===== config.mk =====
export PLATFORM = asap7
export DESIGN_NAME = eh2_lsu_dccm_arb_flat
export DESIGN_NICKNAME = d
export VERILOG_FILES = /design/src/rtl/eh2_lsu_dccm_arb_if.sv /design/src/rtl/eh2_lsu_dccm_arb.sv /design/src/flat_wrapper.sv
export SDC_FILE = /design/constraint.sdc
export NUM_CORES = 1
export LEC_CHECK = 0
export ABC_AREA = 1
export BUFFER_PORTS_ARGS = -buffer_cell BUFx2_ASAP7_75t_R
export CAP_MARGIN = 20
export CORE_UTILIZATION = 50
export CORNER = BC
export CTS_BUF_LIST = BUFx16f_ASAP7_75t_R
export CTS_CLUSTER_SIZE = 12
export DETAILED_ROUTE_END_ITERATION = 8
export HOLD_SLACK_MARGIN = 15.0
export PLACE_DENSITY = 0.88
export SYNTH_ARGS = -nofsm -noshare
export SYNTH_HDL_FRONTEND = slang
export SYNTH_SLANG_ARGS = --single-unit

===== constraint.sdc =====
# times in ps, capacitances in fF
create_clock -name clk -period 950 [get_ports clk]
set_input_delay 190 -clock clk [delete_from_list [all_inputs] [get_ports clk]]
set_output_delay 190 -clock clk [all_outputs]
set_load 1 [all_outputs]

===== src/rtl/eh2_lsu_dccm_arb_if.sv =====
// Request, command and response signals between the DCCM arbiter and its
// requesters (load pipe, DMA, store buffer) and the DCCM memory wrapper.
interface eh2_lsu_dccm_arb_if #(
  parameter int DCCM_BITS = 16,
  parameter int DATA_W    = 39
);
  // Load pipe
  logic                 ld_req_valid;
  logic                 ld_req_ready;
  logic [DCCM_BITS-1:0] ld_addr_lo;
  logic [DCCM_BITS-1:0] ld_addr_hi;
  // DMA slave port
  logic                 dma_req_valid;
  logic                 dma_req_ready;
  logic                 dma_req_write;
  logic [DCCM_BITS-1:0] dma_addr;
  logic [DATA_W-1:0]    dma_wdata;
  // Store-buffer drain
  logic                 stb_req_valid;
  logic                 stb_req_ready;
  logic [DCCM_BITS-1:0] stb_addr_lo;
  logic [DCCM_BITS-1:0] stb_addr_hi;
  logic [DATA_W-1:0]    stb_wdata_lo;
  logic [DATA_W-1:0]    stb_wdata_hi;
  // DCCM memory wrapper command and read data
  logic                 dccm_rden;
  logic                 dccm_wren;
  logic [DCCM_BITS-1:0] dccm_rd_addr_lo;
  logic [DCCM_BITS-1:0] dccm_rd_addr_hi;
  logic [DCCM_BITS-1:0] dccm_wr_addr_lo;
  logic [DCCM_BITS-1:0] dccm_wr_addr_hi;
  logic [DATA_W-1:0]    dccm_wr_data_lo;
  logic [DATA_W-1:0]    dccm_wr_data_hi;
  logic [DATA_W-1:0]    dccm_rd_data_lo;
  logic [DATA_W-1:0]    dccm_rd_data_hi;
  // Read responses
  logic                 ld_rsp_valid;
  logic                 dma_rsp_valid;
  logic [DATA_W-1:0]    rsp_data_lo;
  logic [DATA_W-1:0]    rsp_data_hi;

  // Arbiter side
  modport slave (
    input  ld_req_valid, ld_addr_lo, ld_addr_hi,
    output ld_req_ready,
    input  dma_req_valid, dma_req_write, dma_addr, dma_wdata,
    output dma_req_ready,
    input  stb_req_valid, stb_addr_lo, stb_addr_hi, stb_wdata_lo, stb_wdata_hi,
    output stb_req_ready,
    output dccm_rden, dccm_wren, dccm_rd_addr_lo, dccm_rd_addr_hi,
    output dccm_wr_addr_lo, dccm_wr_addr_hi, dccm_wr_data_lo, dccm_wr_data_hi,
    input  dccm_rd_data_lo, dccm_rd_data_hi,
    output ld_rsp_valid, dma_rsp_valid, rsp_data_lo, rsp_data_hi
  );

  // Requester / memory side
  modport master (
    output ld_req_valid, ld_addr_lo, ld_addr_hi,
    input  ld_req_ready,
    output dma_req_valid, dma_req_write, dma_addr, dma_wdata,
    input  dma_req_ready,
    output stb_req_valid, stb_addr_lo, stb_addr_hi, stb_wdata_lo, stb_wdata_hi,
    input  stb_req_ready,
    input  dccm_rden, dccm_wren, dccm_rd_addr_lo, dccm_rd_addr_hi,
    input  dccm_wr_addr_lo, dccm_wr_addr_hi, dccm_wr_data_lo, dccm_wr_data_hi,
    output dccm_rd_data_lo, dccm_rd_data_hi,
    input  ld_rsp_valid, dma_rsp_valid, rsp_data_lo, rsp_data_hi
  );
endinterface


===== src/rtl/eh2_lsu_dccm_arb.sv =====
// DCCM arbiter: picks one of load / DMA / store-drain per cycle, drives the
// memory wrapper command, and steers read data back to the right requester.
module eh2_lsu_dccm_arb #(
  parameter int DCCM_BITS         = 16,
  parameter int DATA_W            = 39,
  parameter int STARVE_MAX        = 4,
  parameter int LOAD_TO_USE_PLUS1 = 0
) (
  input  logic                clk,
  input  logic                rst,
  eh2_lsu_dccm_arb_if.slave   bus,
  output logic [3:0]          dbg_dma_starve_cnt,
  output logic [3:0]          dbg_stb_starve_cnt
);

  // Handshake: a requester raises valid with a stable payload and keeps both
  // until it sees ready in the same cycle; ready is the combinational grant,
  // and a cycle with valid & ready is one transfer.

  localparam logic [3:0] STARVE_LIM = 4'(STARVE_MAX);

  logic       gnt_ld;
  logic       gnt_dma;
  logic       gnt_stb;
  logic       dma_prom;
  logic       stb_prom;
  logic       dma_rd;
  logic       dma_wr;

  logic [3:0] dma_cnt_d, dma_cnt_q;
  logic [3:0] stb_cnt_d, stb_cnt_q;

  logic [DCCM_BITS-1:0] rd_addr_lo_d, rd_addr_lo_q;
  logic [DCCM_BITS-1:0] rd_addr_hi_d, rd_addr_hi_q;
  logic [DCCM_BITS-1:0] wr_addr_lo_d, wr_addr_lo_q;
  logic [DCCM_BITS-1:0] wr_addr_hi_d, wr_addr_hi_q;
  logic [DATA_W-1:0]    wr_data_lo_d, wr_data_lo_q;
  logic [DATA_W-1:0]    wr_data_hi_d, wr_data_hi_q;

  // Response tag: {is_ld, is_dma}
  logic [1:0] tag0_d, tag0_q;
  logic [1:0] tag1_d, tag1_q;
  logic [1:0] rsp_tag;

  // ---------------------------------------------------------------------------
  // Grant selection
  // ---------------------------------------------------------------------------
  assign dma_prom = bus.dma_req_valid && (dma_cnt_q == STARVE_LIM);
  assign stb_prom = bus.stb_req_valid && (stb_cnt_q == STARVE_LIM);

  always_comb begin
    gnt_ld  = 1'b0;
    gnt_dma = 1'b0;
    gnt_stb = 1'b0;
    if (!rst) begin
      // Promoted requesters pre-empt the load; DMA breaks a promotion tie.
      if (dma_prom)               gnt_dma = 1'b1;
      else if (stb_prom)          gnt_stb = 1'b1;
      else if (bus.ld_req_valid)  gnt_ld  = 1'b1;
      else if (bus.dma_req_valid) gnt_dma = 1'b1;
      else if (bus.stb_req_valid) gnt_stb = 1'b1;
    end
  end

  assign dma_rd = gnt_dma && !bus.dma_req_write;
  assign dma_wr = gnt_dma &&  bus.dma_req_write;

  assign bus.ld_req_ready  = gnt_ld;
  assign bus.dma_req_ready = gnt_dma;
  assign bus.stb_req_ready = gnt_stb;

  // ---------------------------------------------------------------------------
  // Starvation counters: count consecutive lost cycles, saturate at the limit
  // ---------------------------------------------------------------------------
  always_comb begin
    dma_cnt_d = dma_cnt_q;
    if (!bus.dma_req_valid || gnt_dma) begin
      dma_cnt_d = 4'd0;
    end else if (dma_cnt_q < STARVE_LIM) begin
      dma_cnt_d = dma_cnt_q + 4'd1;
    end
  end

  always_comb begin
    stb_cnt_d = stb_cnt_q;
    if (!bus.stb_req_valid || gnt_stb) begin
      stb_cnt_d = 4'd0;
    end else if (stb_cnt_q < STARVE_LIM) begin
      stb_cnt_d = stb_cnt_q + 4'd1;
    end
  end

  assign dbg_dma_starve_cnt = dma_cnt_q;
  assign dbg_stb_starve_cnt = stb_cnt_q;

  // ---------------------------------------------------------------------------
  // Memory command: addresses/data follow the winner, otherwise hold
  // ---------------------------------------------------------------------------
  always_comb begin
    rd_addr_lo_d = rd_addr_lo_q;
    rd_addr_hi_d = rd_addr_hi_q;
    if (gnt_ld) begin
      rd_addr_lo_d = bus.ld_addr_lo;
      rd_addr_hi_d = bus.ld_addr_hi;
    end else if (dma_rd) begin
      rd_addr_lo_d = bus.dma_addr;
      rd_addr_hi_d = bus.dma_addr;
    end
  end

  always_comb begin
    wr_addr_lo_d = wr_addr_lo_q;
    wr_addr_hi_d = wr_addr_hi_q;
    wr_data_lo_d = wr_data_lo_q;
    wr_data_hi_d = wr_data_hi_q;
    if (gnt_stb) begin
      wr_addr_lo_d = bus.stb_addr_lo;
      wr_addr_hi_d = bus.stb_addr_hi;
      wr_data_lo_d = bus.stb_wdata_lo;
      wr_data_hi_d = bus.stb_wdata_hi;
    end else if (dma_wr) begin
      wr_addr_lo_d = bus.dma_addr;
      wr_addr_hi_d = bus.dma_addr;
      wr_data_lo_d = bus.dma_wdata;
      wr_data_hi_d = bus.dma_wdata;
    end
  end

  assign bus.dccm_rden       = gnt_ld || dma_rd;
  assign bus.dccm_wren       = gnt_stb || dma_wr;
  assign bus.dccm_rd_addr_lo = rd_addr_lo_d;
  assign bus.dccm_rd_addr_hi = rd_addr_hi_d;
  assign bus.dccm_wr_addr_lo = wr_addr_lo_d;
  assign bus.dccm_wr_addr_hi = wr_addr_hi_d;
  assign bus.dccm_wr_data_lo = wr_data_lo_d;
  assign bus.dccm_wr_data_hi = wr_data_hi_d;

  // ---------------------------------------------------------------------------
  // Response tag pipeline; stage 1 only matters with the registered wrapper
  // ---------------------------------------------------------------------------
  always_comb begin
    tag0_d = {gnt_ld, dma_rd};
    tag1_d = tag0_q;
  end

  assign rsp_tag           = (LOAD_TO_USE_PLUS1 != 0) ? tag1_q : tag0_q;
  assign bus.ld_rsp_valid  = rsp_tag[1];
  assign bus.dma_rsp_valid = rsp_tag[0];
  assign bus.rsp_data_lo   = bus.dccm_rd_data_lo;
  assign bus.rsp_data_hi   = bus.dccm_rd_data_hi;

  // ---------------------------------------------------------------------------
  // State
  // ---------------------------------------------------------------------------
  always_ff @(posedge clk or posedge rst) begin
    if (rst) begin
      dma_cnt_q    <= 4'd0;
      stb_cnt_q    <= 4'd0;
      rd_addr_lo_q <= '0;
      rd_addr_hi_q <= '0;
      wr_addr_lo_q <= '0;
      wr_addr_hi_q <= '0;
      wr_data_lo_q <= '0;
      wr_data_hi_q <= '0;
      tag0_q       <= 2'b00;
      tag1_q       <= 2'b00;
    end else begin
      dma_cnt_q    <= dma_cnt_d;
      stb_cnt_q    <= stb_cnt_d;
      rd_addr_lo_q <= rd_addr_lo_d;
      rd_addr_hi_q <= rd_addr_hi_d;
      wr_addr_lo_q <= wr_addr_lo_d;
      wr_addr_hi_q <= wr_addr_hi_d;
      wr_data_lo_q <= wr_data_lo_d;
      wr_data_hi_q <= wr_data_hi_d;
      tag0_q       <= tag0_d;
      tag1_q       <= tag1_d;
    end
  end

endmodule


===== src/flat_wrapper.sv =====
// flat-port wrapper written by rule: the top's interface ports become plain ports
module eh2_lsu_dccm_arb_flat 
#(
  parameter int DCCM_BITS         = 16,
  parameter int DATA_W            = 39,
  parameter int STARVE_MAX        = 4,
  parameter int LOAD_TO_USE_PLUS1 = 0
)
  (clk, rst, dbg_dma_starve_cnt, dbg_stb_starve_cnt, bus_ld_req_valid, bus_ld_addr_lo, bus_ld_addr_hi, bus_ld_req_ready, bus_dma_req_valid, bus_dma_req_write, bus_dma_addr, bus_dma_wdata, bus_dma_req_ready, bus_stb_req_valid, bus_stb_addr_lo, bus_stb_addr_hi, bus_stb_wdata_lo, bus_stb_wdata_hi, bus_stb_req_ready, bus_dccm_rden, bus_dccm_wren, bus_dccm_rd_addr_lo, bus_dccm_rd_addr_hi, bus_dccm_wr_addr_lo, bus_dccm_wr_addr_hi, bus_dccm_wr_data_lo, bus_dccm_wr_data_hi, bus_dccm_rd_data_lo, bus_dccm_rd_data_hi, bus_ld_rsp_valid, bus_dma_rsp_valid, bus_rsp_data_lo, bus_rsp_data_hi);
  eh2_lsu_dccm_arb_if #(.DCCM_BITS(DCCM_BITS), .DATA_W(DATA_W)) bus_i ();
  input  logic clk;
  input  logic rst;
  output logic [3:0] dbg_dma_starve_cnt;
  output logic [3:0] dbg_stb_starve_cnt;
  input wire logic [$bits(bus_i.ld_req_valid)-1:0] bus_ld_req_valid;
  input wire logic [$bits(bus_i.ld_addr_lo)-1:0] bus_ld_addr_lo;
  input wire logic [$bits(bus_i.ld_addr_hi)-1:0] bus_ld_addr_hi;
  output wire logic [$bits(bus_i.ld_req_ready)-1:0] bus_ld_req_ready;
  input wire logic [$bits(bus_i.dma_req_valid)-1:0] bus_dma_req_valid;
  input wire logic [$bits(bus_i.dma_req_write)-1:0] bus_dma_req_write;
  input wire logic [$bits(bus_i.dma_addr)-1:0] bus_dma_addr;
  input wire logic [$bits(bus_i.dma_wdata)-1:0] bus_dma_wdata;
  output wire logic [$bits(bus_i.dma_req_ready)-1:0] bus_dma_req_ready;
  input wire logic [$bits(bus_i.stb_req_valid)-1:0] bus_stb_req_valid;
  input wire logic [$bits(bus_i.stb_addr_lo)-1:0] bus_stb_addr_lo;
  input wire logic [$bits(bus_i.stb_addr_hi)-1:0] bus_stb_addr_hi;
  input wire logic [$bits(bus_i.stb_wdata_lo)-1:0] bus_stb_wdata_lo;
  input wire logic [$bits(bus_i.stb_wdata_hi)-1:0] bus_stb_wdata_hi;
  output wire logic [$bits(bus_i.stb_req_ready)-1:0] bus_stb_req_ready;
  output wire logic [$bits(bus_i.dccm_rden)-1:0] bus_dccm_rden;
  output wire logic [$bits(bus_i.dccm_wren)-1:0] bus_dccm_wren;
  output wire logic [$bits(bus_i.dccm_rd_addr_lo)-1:0] bus_dccm_rd_addr_lo;
  output wire logic [$bits(bus_i.dccm_rd_addr_hi)-1:0] bus_dccm_rd_addr_hi;
  output wire logic [$bits(bus_i.dccm_wr_addr_lo)-1:0] bus_dccm_wr_addr_lo;
  output wire logic [$bits(bus_i.dccm_wr_addr_hi)-1:0] bus_dccm_wr_addr_hi;
  output wire logic [$bits(bus_i.dccm_wr_data_lo)-1:0] bus_dccm_wr_data_lo;
  output wire logic [$bits(bus_i.dccm_wr_data_hi)-1:0] bus_dccm_wr_data_hi;
  input wire logic [$bits(bus_i.dccm_rd_data_lo)-1:0] bus_dccm_rd_data_lo;
  input wire logic [$bits(bus_i.dccm_rd_data_hi)-1:0] bus_dccm_rd_data_hi;
  output wire logic [$bits(bus_i.ld_rsp_valid)-1:0] bus_ld_rsp_valid;
  output wire logic [$bits(bus_i.dma_rsp_valid)-1:0] bus_dma_rsp_valid;
  output wire logic [$bits(bus_i.rsp_data_lo)-1:0] bus_rsp_data_lo;
  output wire logic [$bits(bus_i.rsp_data_hi)-1:0] bus_rsp_data_hi;
  assign bus_i.ld_req_valid = bus_ld_req_valid;
  assign bus_i.ld_addr_lo = bus_ld_addr_lo;
  assign bus_i.ld_addr_hi = bus_ld_addr_hi;
  assign bus_ld_req_ready = bus_i.ld_req_ready;
  assign bus_i.dma_req_valid = bus_dma_req_valid;
  assign bus_i.dma_req_write = bus_dma_req_write;
  assign bus_i.dma_addr = bus_dma_addr;
  assign bus_i.dma_wdata = bus_dma_wdata;
  assign bus_dma_req_ready = bus_i.dma_req_ready;
  assign bus_i.stb_req_valid = bus_stb_req_valid;
  assign bus_i.stb_addr_lo = bus_stb_addr_lo;
  assign bus_i.stb_addr_hi = bus_stb_addr_hi;
  assign bus_i.stb_wdata_lo = bus_stb_wdata_lo;
  assign bus_i.stb_wdata_hi = bus_stb_wdata_hi;
  assign bus_stb_req_ready = bus_i.stb_req_ready;
  assign bus_dccm_rden = bus_i.dccm_rden;
  assign bus_dccm_wren = bus_i.dccm_wren;
  assign bus_dccm_rd_addr_lo = bus_i.dccm_rd_addr_lo;
  assign bus_dccm_rd_addr_hi = bus_i.dccm_rd_addr_hi;
  assign bus_dccm_wr_addr_lo = bus_i.dccm_wr_addr_lo;
  assign bus_dccm_wr_addr_hi = bus_i.dccm_wr_addr_hi;
  assign bus_dccm_wr_data_lo = bus_i.dccm_wr_data_lo;
  assign bus_dccm_wr_data_hi = bus_i.dccm_wr_data_hi;
  assign bus_i.dccm_rd_data_lo = bus_dccm_rd_data_lo;
  assign bus_i.dccm_rd_data_hi = bus_dccm_rd_data_hi;
  assign bus_ld_rsp_valid = bus_i.ld_rsp_valid;
  assign bus_dma_rsp_valid = bus_i.dma_rsp_valid;
  assign bus_rsp_data_lo = bus_i.rsp_data_lo;
  assign bus_rsp_data_hi = bus_i.rsp_data_hi;
  eh2_lsu_dccm_arb #(.DCCM_BITS(DCCM_BITS), .DATA_W(DATA_W), .STARVE_MAX(STARVE_MAX), .LOAD_TO_USE_PLUS1(LOAD_TO_USE_PLUS1)) u_core (.clk(clk), .rst(rst), .bus(bus_i), .dbg_dma_starve_cnt(dbg_dma_starve_cnt), .dbg_stb_starve_cnt(dbg_stb_starve_cnt));
endmodule

==> summary.md, run 1 <==
| Metric | Value |
|---|---|
| Switching Share | 35.1% |
| Tmin final | between 700 and 800 ps |
| CTS H-tree lvls | 4 |
| Ys async rst share | between 90% and 100% |
| Main combinational cell family by area after synthesis | simple AND/OR/NAND/NOR gates |
| Leakage | roughly 90 nW |
| Worst-Margin Slew | around 400 ps |
| Netlist Area Pre-Place | ~150 µm² |
| Area growth, synth to finish | 21.8% |
| Synth unique cells | 21 |
| Hold Crit Depth | 3 |
| Synth top area share | 38.0% |
| TNS Setup | 0 ps |
| Seq cells post-synth | between 150 and 200 |
| Fraction of the mapped netlist area in adder cells | 0% |
| MaxCap Viol Count | 0 |
| Flop pwr share | about a third |
| Root buf cell | BUFx16f |
| Slowest stage delay, CP | ~52 ps |
| Clock skew | roughly 4.4 ps |
| Flop-to-flop setup slack | about 610 ps |
| Post-synthesis simple-gate area fraction | around 33% |
| Reg-to-Reg Start | u_core.dbg_dma_starve_cnt[2] |
| Via Count | about 11000 |
| Cell Chain, Critical Path | BUFx2 > INVx3 > OAI21x1 > BUFx6f > NOR3x1 > AOI21x1 > NAND2x1 > BUFx2 |
| Clock Tree Buf Depth | 2 |
| Worst EP required | 760 ps |
| Setup WS pre-CTS | around 230 ps |
| Hold slack | approximately 48 ps |
| Pins over their slew limit | 42 |
| Failing checks | slew limit |
| Main area contributors after synthesis | DFFASRHQNx1 38%, NAND2x1 17%, NOR3x1 15% |
| Crit-path max FO | 78 |
| Worst EP arrival | roughly 530 ps |
| Vert. Die Dim | 19.4 µm |
| Maximum vdd drop | around 2.3 mV |
| Pin count of the biggest net entering global routing | 93 |
| WP buf/inv | 4 |
| Pwr Total | ~0.86 mW |
| Post-DP HPWL | approximately 2800 µm |
| Grt total ovfl | 0 |
| Slowest cell on crit path | NOR3x1 |
| Largest area contributor in the netlist | DFFASRHQNx1 |
| Detailed router's first-iteration violation count | just under 200 |
| Final ANT Viol Nets | 0 |
| Status | complete, but fails checks |
| Post-synthesis xor/xnor area fraction | less than 1% |
| Worst Hold Path EP | u_core.wr_data_hi_q[6] |
| Sequential-to-total area share from yosys stat | a little under two fifths |
| Switch Pwr | about 0.3 mW |
| Tightest Hold Check Type | flip-flop to flip-flop |
| Total GRT Usage | 11.5% |
| Register-to-Register Path Depth | 7 |
| Placed cells | about 1700 |
| Clock power share | around a third |
| RePlAce Congestion | 0.594 |
| CP delay by family, top | buffers and inverters |
| Die W | around 19 µm |
| Routed WL per cell | 2.03 µm |
| Post-synth top cells | 303 x INVx1, 286 x NAND2x1, 152 x DFFASRHQNx1, 147 x AOI21x1, 143 x NOR3x1 |
| Layout fillers | around 1400 |
| Cts hold-fix bufs | 0 |
| WL final | between 3000 and 4000 µm |
| Initial Util | approximately half |
| Register clock-pin slew on the reported worst setup and hold paths | between 9 and 10 ps |
| TritonCTS clock tree | done |
| Ports | between 500 and 600 |
| Final setup margin | ~230 ps |
| Top-count cell post-synth | INVx1 |
| Final Hold Vio Count | 0 |
| IO buf count | 359 |
| Post-Layout Cell Count | about 1800 |
| Post-DR vias/cell | about 6.3 |
| Final period utilization | 75.5% |
| First-pass DRT Iterations | 4 |
| First-pass GRT wire length | 5540 µm |
| Clock Latency Late Sink | roughly 47 ps |
| Syn Inst Count | about 1200 |
| Drt drc | 0 |
| Slew headroom | -24.9% |
| Crit end category | output pin |
| Compound-Gate Fraction of Synth Area | about an eighth |
| Hold path startpoint | u_core.wr_data_hi_q[6] |
| Internal power | between 0.5 and 0.6 mW |
| Crit path launch type | input pin |
| Core Footprint | about 300 µm² |
| Post-CTS Setup Inserts | 0 |
| Num Clock Sinks | about 150 |
| Worst path most repeated cell | BUFx2 |
| Row count | between 60 and 70 |
| Nets | 1890 |
| F_max | 1.39 GHz |
| Ys flop type | DFFASRHQNx1 |
| Die Area | about 380 µm² |
| Num CTS Buffers | 17 |
| Cell Pwr Density | between 4000 and 5000 mW/mm² |
| Layout cell share with drive strength beyond 1 | between 20% and 30% |
| Logic gate share of total power | about a third |
| Ant. Diodes | 0 |
| Worst r2r dst | u_core.wr_data_lo_q[3] |
| Number of global-route vias before repair | approximately 11000 |
| Post-CTS resize count | 0 |
| Setup CP Type | input pin to output pin |
| YS warnings | 1 |
| Avg Cell Area, Syn | between 0.1 and 0.15 µm² |
| Unrepaired setup endpoints after global routing | false |
| # setup viols final | 0 |
-- tightest hold or removal path, stage by stage (launching register included) --
cell	delay, ps
DFFASRHQNx1	37
INVx1	6
NAND2x1	8
NAND2x1	7
-- logic make-up after synthesis --
logic type             Yosys count
AO/OA/AOI/OAI                  155
XOR/XNOR                         2
other                            1
flip-flops                     152
buffers and inverters          445
AND/OR/NAND/NOR                451
-- through the flow --
stage          cell area [µm²]  util [%]
2_1_floorplan              158         -
3_3_place_gp               178      59.3
3_5_place_dp               178      59.4
4_1_cts                    184      61.6
5_1_grt                    184      61.6
6_report                   184      61.6
-- state kept, by name (all words and copies together), names as in the netlist --
register,cells
u_core.rsp_tag,2
u_core.rd_addr_lo_q,16
u_core.dbg_stb_starve_cnt,4
u_core.wr_addr_lo_q,16
u_core.dbg_dma_starve_cnt,4
u_core.wr_data_hi_q,39
u_core.rd_addr_hi_q,16
u_core.wr_addr_hi_q,16
u_core.wr_data_lo_q,39
-- worst max-delay path by stage --
stage	start	endpoint	slack [ps]	cells past startpoint
2_1_floorplan	rst	bus_dccm_rd_addr_lo[0]	74	8
4_1_cts	rst	bus_dccm_wr_data_lo[9]	223	10
3_5_place_dp	rst	bus_dccm_wr_data_lo[5]	227	10
5_1_grt	rst	bus_dccm_wr_data_lo[10]	225	10
6_report	rst	bus_dccm_wr_data_lo[3]	232	8
3_3_place_gp	rst	bus_dccm_wr_data_hi[7]	238	10
-- area by class of cell --
| class | count | area (µm²) | share of cell area, % |
|---|---|---|---|
| multi-input cells | 608 | 68.5 | 37.1 |
| flip-flops and latches | 152 | 57.6 | 31.2 |
| repair buffers | 373 | 28.0 | 15.2 |
| inverters | 305 | 13.4 | 7.27 |
| tie cells | 152 | 6.65 | 3.60 |
| clock buffers | 17 | 5.45 | 2.96 |
| well taps | 128 | 3.73 | 2.02 |
| clock inverters | 15 | 1.09 | 0.593 |
-- cell usage in the layout (no fill, tap or decap), drive strengths merged --
cell type / Yosys / layout
NOR3: 143 / 143
OA21: 2 / 2
XOR2: 2 / 2
INV: 305 / 320
AOI21: 147 / 147
NAND3: 2 / 2
AND3: 8 / 8
BUF: 140 / 390
OAI21: 4 / 4
AO21: 2 / 2
NOR2: 9 / 9
NAND2: 286 / 286
TIEHI: 1 / 152
DFFASRHQN: 152 / 152
AND2: 3 / 3
-- power groups by stage --
stage / Clock, mW / Sequential, mW / Combinational [mW]
CTS: 0.287 / 0.288 / 0.287
global route: 0.294 / 0.289 / 0.302
global placement: 0 / 0.290 / 0.281
detailed placement: 0 / 0.291 / 0.285
floorplan: 0 / 0.291 / 0.194
finish: 0.284 / 0.287 / 0.288
-- routing by layer --
metal | track usage [%] | routed length (µm)
M7 | 0 | 0
M6 | 0.935 | 26
M5 | 3.70 | 176
M4 | 7.56 | 660
M3 | 21.1 | 1580
M2 | 24.2 | 1120
(Power assumes the default switching activity.)
==> run 2, diff against run 1 <==
--- a/config.mk
+++ b/config.mk
@@ -8,13 +8,13 @@
 export ABC_AREA = 1
 export BUFFER_PORTS_ARGS = -buffer_cell BUFx2_ASAP7_75t_R
 export CAP_MARGIN = 20
-export CORE_UTILIZATION = 50
+export CORE_UTILIZATION = 45
 export CORNER = BC
 export CTS_BUF_LIST = BUFx16f_ASAP7_75t_R
 export CTS_CLUSTER_SIZE = 12
 export DETAILED_ROUTE_END_ITERATION = 8
 export HOLD_SLACK_MARGIN = 15.0
-export PLACE_DENSITY = 0.88
+export PLACE_DENSITY = 0.84
 export SYNTH_ARGS = -nofsm -noshare
 export SYNTH_HDL_FRONTEND = slang
 export SYNTH_SLANG_ARGS = --single-unit
==> constraint.sdc (replaced) <==
# times in ps, capacitances in fF
create_clock -name clk -period 650 [get_ports clk]
set_input_delay 130 -clock clk [delete_from_list [all_inputs] [get_ports clk]]
set_output_delay 130 -clock clk [all_outputs]
set_load 1 [all_outputs]
==> summary.md, run 2 (same netlist as run 1, synthesis figures left out) <==
| Metric | Value |
|---|---|
| Status | complete, but fails checks (unchanged) |
| Failing checks | slew limit (unchanged) |
| Vert. Die Dim | 20.3 µm (was 19.4 µm) |
| TNS Setup | 0 ps (unchanged) |
| Placed cells | 1728 (was 1718) |
| Number of global-route vias before repair | 10600 (about the same) |
| Layout cell share with drive strength beyond 1 | 25.9% (was 25.5%) |
| Post-CTS resize count | 0 (unchanged) |
| Setup CP Type | input pin to output pin (unchanged) |
| Crit path launch type | input pin (unchanged) |
| MaxCap Viol Count | 0 (unchanged) |
| Post-route cell area | 185 µm² (was 184 µm²) |
| Commonest non-fill, non-tap cell in the layout | BUFx2 (unchanged) |
| Slew headroom | -23.6% (was -24.9%) |
| Clock skew | 4.55 ps (was 4.38 ps) |
| CP delay by family, top | buffers and inverters (unchanged) |
| Final period utilization | between 80% and 90% |
| WP buf/inv | 4 (unchanged) |
| Pin count of the biggest net entering global routing | 77 (was 93) |
| F_max | between 1.5 and 2 GHz |
| Ant. Diodes | 0 (unchanged) |
| Worst EP required | 520 ps (was 760 ps) |
| Slowest stage delay, CP | 41 ps (was 52 ps) |
| Most frequent cells in the layout | 359 x BUFx2, 303 x INVx1, 286 x NAND2x1, 152 x DFFASRHQNx1, 152 x TIEHIx1 (was 359 x BUFx2, 306 x INVx1, 286 x NAND2x1, 152 x DFFASRHQNx1, 152 x TIEHIx1) |
| Pwr Total | 1.25 mW (was 0.859 mW) |
| Area growth, synth to finish | 22.0% (was 21.8%) |
| Routed WL per cell | 2.04 µm (was 2.03 µm) |
| Pins over their slew limit | 68 (was 42) |
| TritonCTS clock tree | done (unchanged) |
| CTS H-tree lvls | 4 (unchanged) |
| Tmin final | around 560 ps |
| Post-Layout Cell Count | 1760 (was 1750) |
| Unrepaired setup endpoints after global routing | false (unchanged) |
| Grt total ovfl | 0 (unchanged) |
| Root buf cell | BUFx16f (unchanged) |
| Cell Pwr Density | 6790 mW/mm² (was 4660 mW/mm²) |
| Num CTS Buffers | 17 (unchanged) |
| Wire length on M2 | 1180 µm (was 1120 µm) |
| Post-DR vias/cell | 6.28 (was 6.34) |
| Drt drc | 0 (unchanged) |
| Slowest cell on crit path | NOR3x1 (unchanged) |
| DP Area | 178 µm² (about the same) |
| Post-DP HPWL | 2720 µm (was 2750 µm) |
| M4 routed WL | 604 µm (was 660 µm) |
| First-pass GRT wire length | 5520 µm (was 5540 µm) |
| Final ANT Viol Nets | 0 (unchanged) |
| # setup viols final | 0 (unchanged) |
| Nets | 1894 (was 1890) |
| Hold slack | 47.9 ps (was 48.0 ps) |
| WL final | 3580 µm (was 3560 µm) |
| Leakage | 89.8 nW (was 89.6 nW) |
| Row count | 67 (was 64) |
| Detailed router's first-iteration violation count | 118 (was 194) |
| Maximum vdd drop | 3.49 mV (was 2.28 mV) |
| Via Count | 11100 (about the same) |
| Final Hold Vio Count | 0 (unchanged) |
| Crit-path max FO | 76 (was 78) |
| Initial Util | 45.7% (was 50.6%) |
| Num Clock Sinks | 152 (unchanged) |
| Worst EP arrival | 429 ps (was 528 ps) |
| Tightest Hold Check Type | flip-flop to flip-flop (unchanged) |
| Crit end category | output pin (unchanged) |
| DR WL M3 | 1600 µm (was 1580 µm) |
| Worst-Margin Slew | 396 ps (was 400 ps) |
| Cell Chain, Critical Path | BUFx2 > INVx1 > NOR3x1 > AOI21x1 > BUFx6f > NOR3x1 > AOI21x1 > NAND2x1 > BUFx2 (was BUFx2 > INVx3 > OAI21x1 > BUFx6f > NOR3x1 > AOI21x1 > NAND2x1 > BUFx2) |
| Core Footprint | 331 µm² (was 300 µm²) |
| Clock Latency Late Sink | 48 ps (was 47 ps) |
| IO buf count | 359 (unchanged) |
| Clock Tree Buf Depth | 2 (unchanged) |
| First-pass DRT Iterations | 3 (was 4) |
| Die W | 20.3 µm (was 19.4 µm) |
| Biggest regs | u_core.wr_data_hi_q (39), u_core.wr_data_lo_q (39) (unchanged) |
| Ports | 516 (unchanged) |
| Cts hold-fix bufs | 0 (unchanged) |
| Register clock-pin slew on the reported worst setup and hold paths | 9 ps (was 10 ps) |
| RePlAce Congestion | 0.578 (was 0.594) |
| Die Area | 414 µm² (was 376 µm²) |
| Total GRT Usage | 10.6% (was 11.5%) |
| Post-CTS Setup Inserts | 0 (unchanged) |
[run 2: final cells by class]
| cell class | count | area (µm²) |
|---|---|---|
| Inverter | 305 | 13.4 |
| Sequential cell | 152 | 57.6 |
| Tap cell | 134 | 3.91 |
| Tie cell | 152 | 6.65 |
| Timing Repair Buffer | 377 | 28.2 |
| Clock buffer | 17 | 5.45 |
| Fill cell | 1617 | 146 |
| Multi-Input combinational cell | 608 | 68.5 |
| Clock inverter | 15 | 1.08 |
[run 2: worst paths after layout]
kind,slack (ps),end,start,cells after the start
worst max-delay path,91,bus_dccm_wr_data_hi[3],bus_stb_req_valid,9
worst min-delay path,48,u_core.rd_addr_lo_q[4],u_core.rd_addr_lo_q[4],3
worst max register to register,315,u_core.wr_data_hi_q[3],u_core.dbg_stb_starve_cnt[0],7
worst min register to register,48,u_core.rd_addr_lo_q[4],u_core.rd_addr_lo_q[4],3
max in group asynchronous,432,u_core.wr_data_hi_q[6],rst,3
min in group asynchronous,97,u_core.rsp_tag[1],rst,2
[run 2: worst reg2reg max path: cells and delay by family, from the launching register on]
family / cells / stage delay (ps)
buf+inv: 1 / 32
simple gates: 4 / 205
compound gates: 2 / 41
flops: 1 / 49
[run 2: through the flow]
step | utilization [%] | setup slack [ps]
after floorplan | - | 73.1
after global placement | 53.8 | 150
after detailed placement | 53.8 | 147
after CTS | 55.8 | 147
after global routing | 55.8 | 107
final | 55.8 | 90.7
[run 2: power by group]
group,internal [mW],switching [mW]
Sequential,0.396,0.0238
Combinational,0.171,0.249
Clock,0.249,0.166
Total,0.815,0.439
[run 2: routing by layer]
layer / vias up / track usage [%] / share of wire (%)
M1: 4153 / - / -
M2: 5727 / 23.2 / 33
M3: 864 / 19.7 / 45
M4: 261 / 5.70 / 17
M5: 48 / 3.19 / 4.9
M6: 0 / 0.642 / 0.53
M7: - / 0 / 0
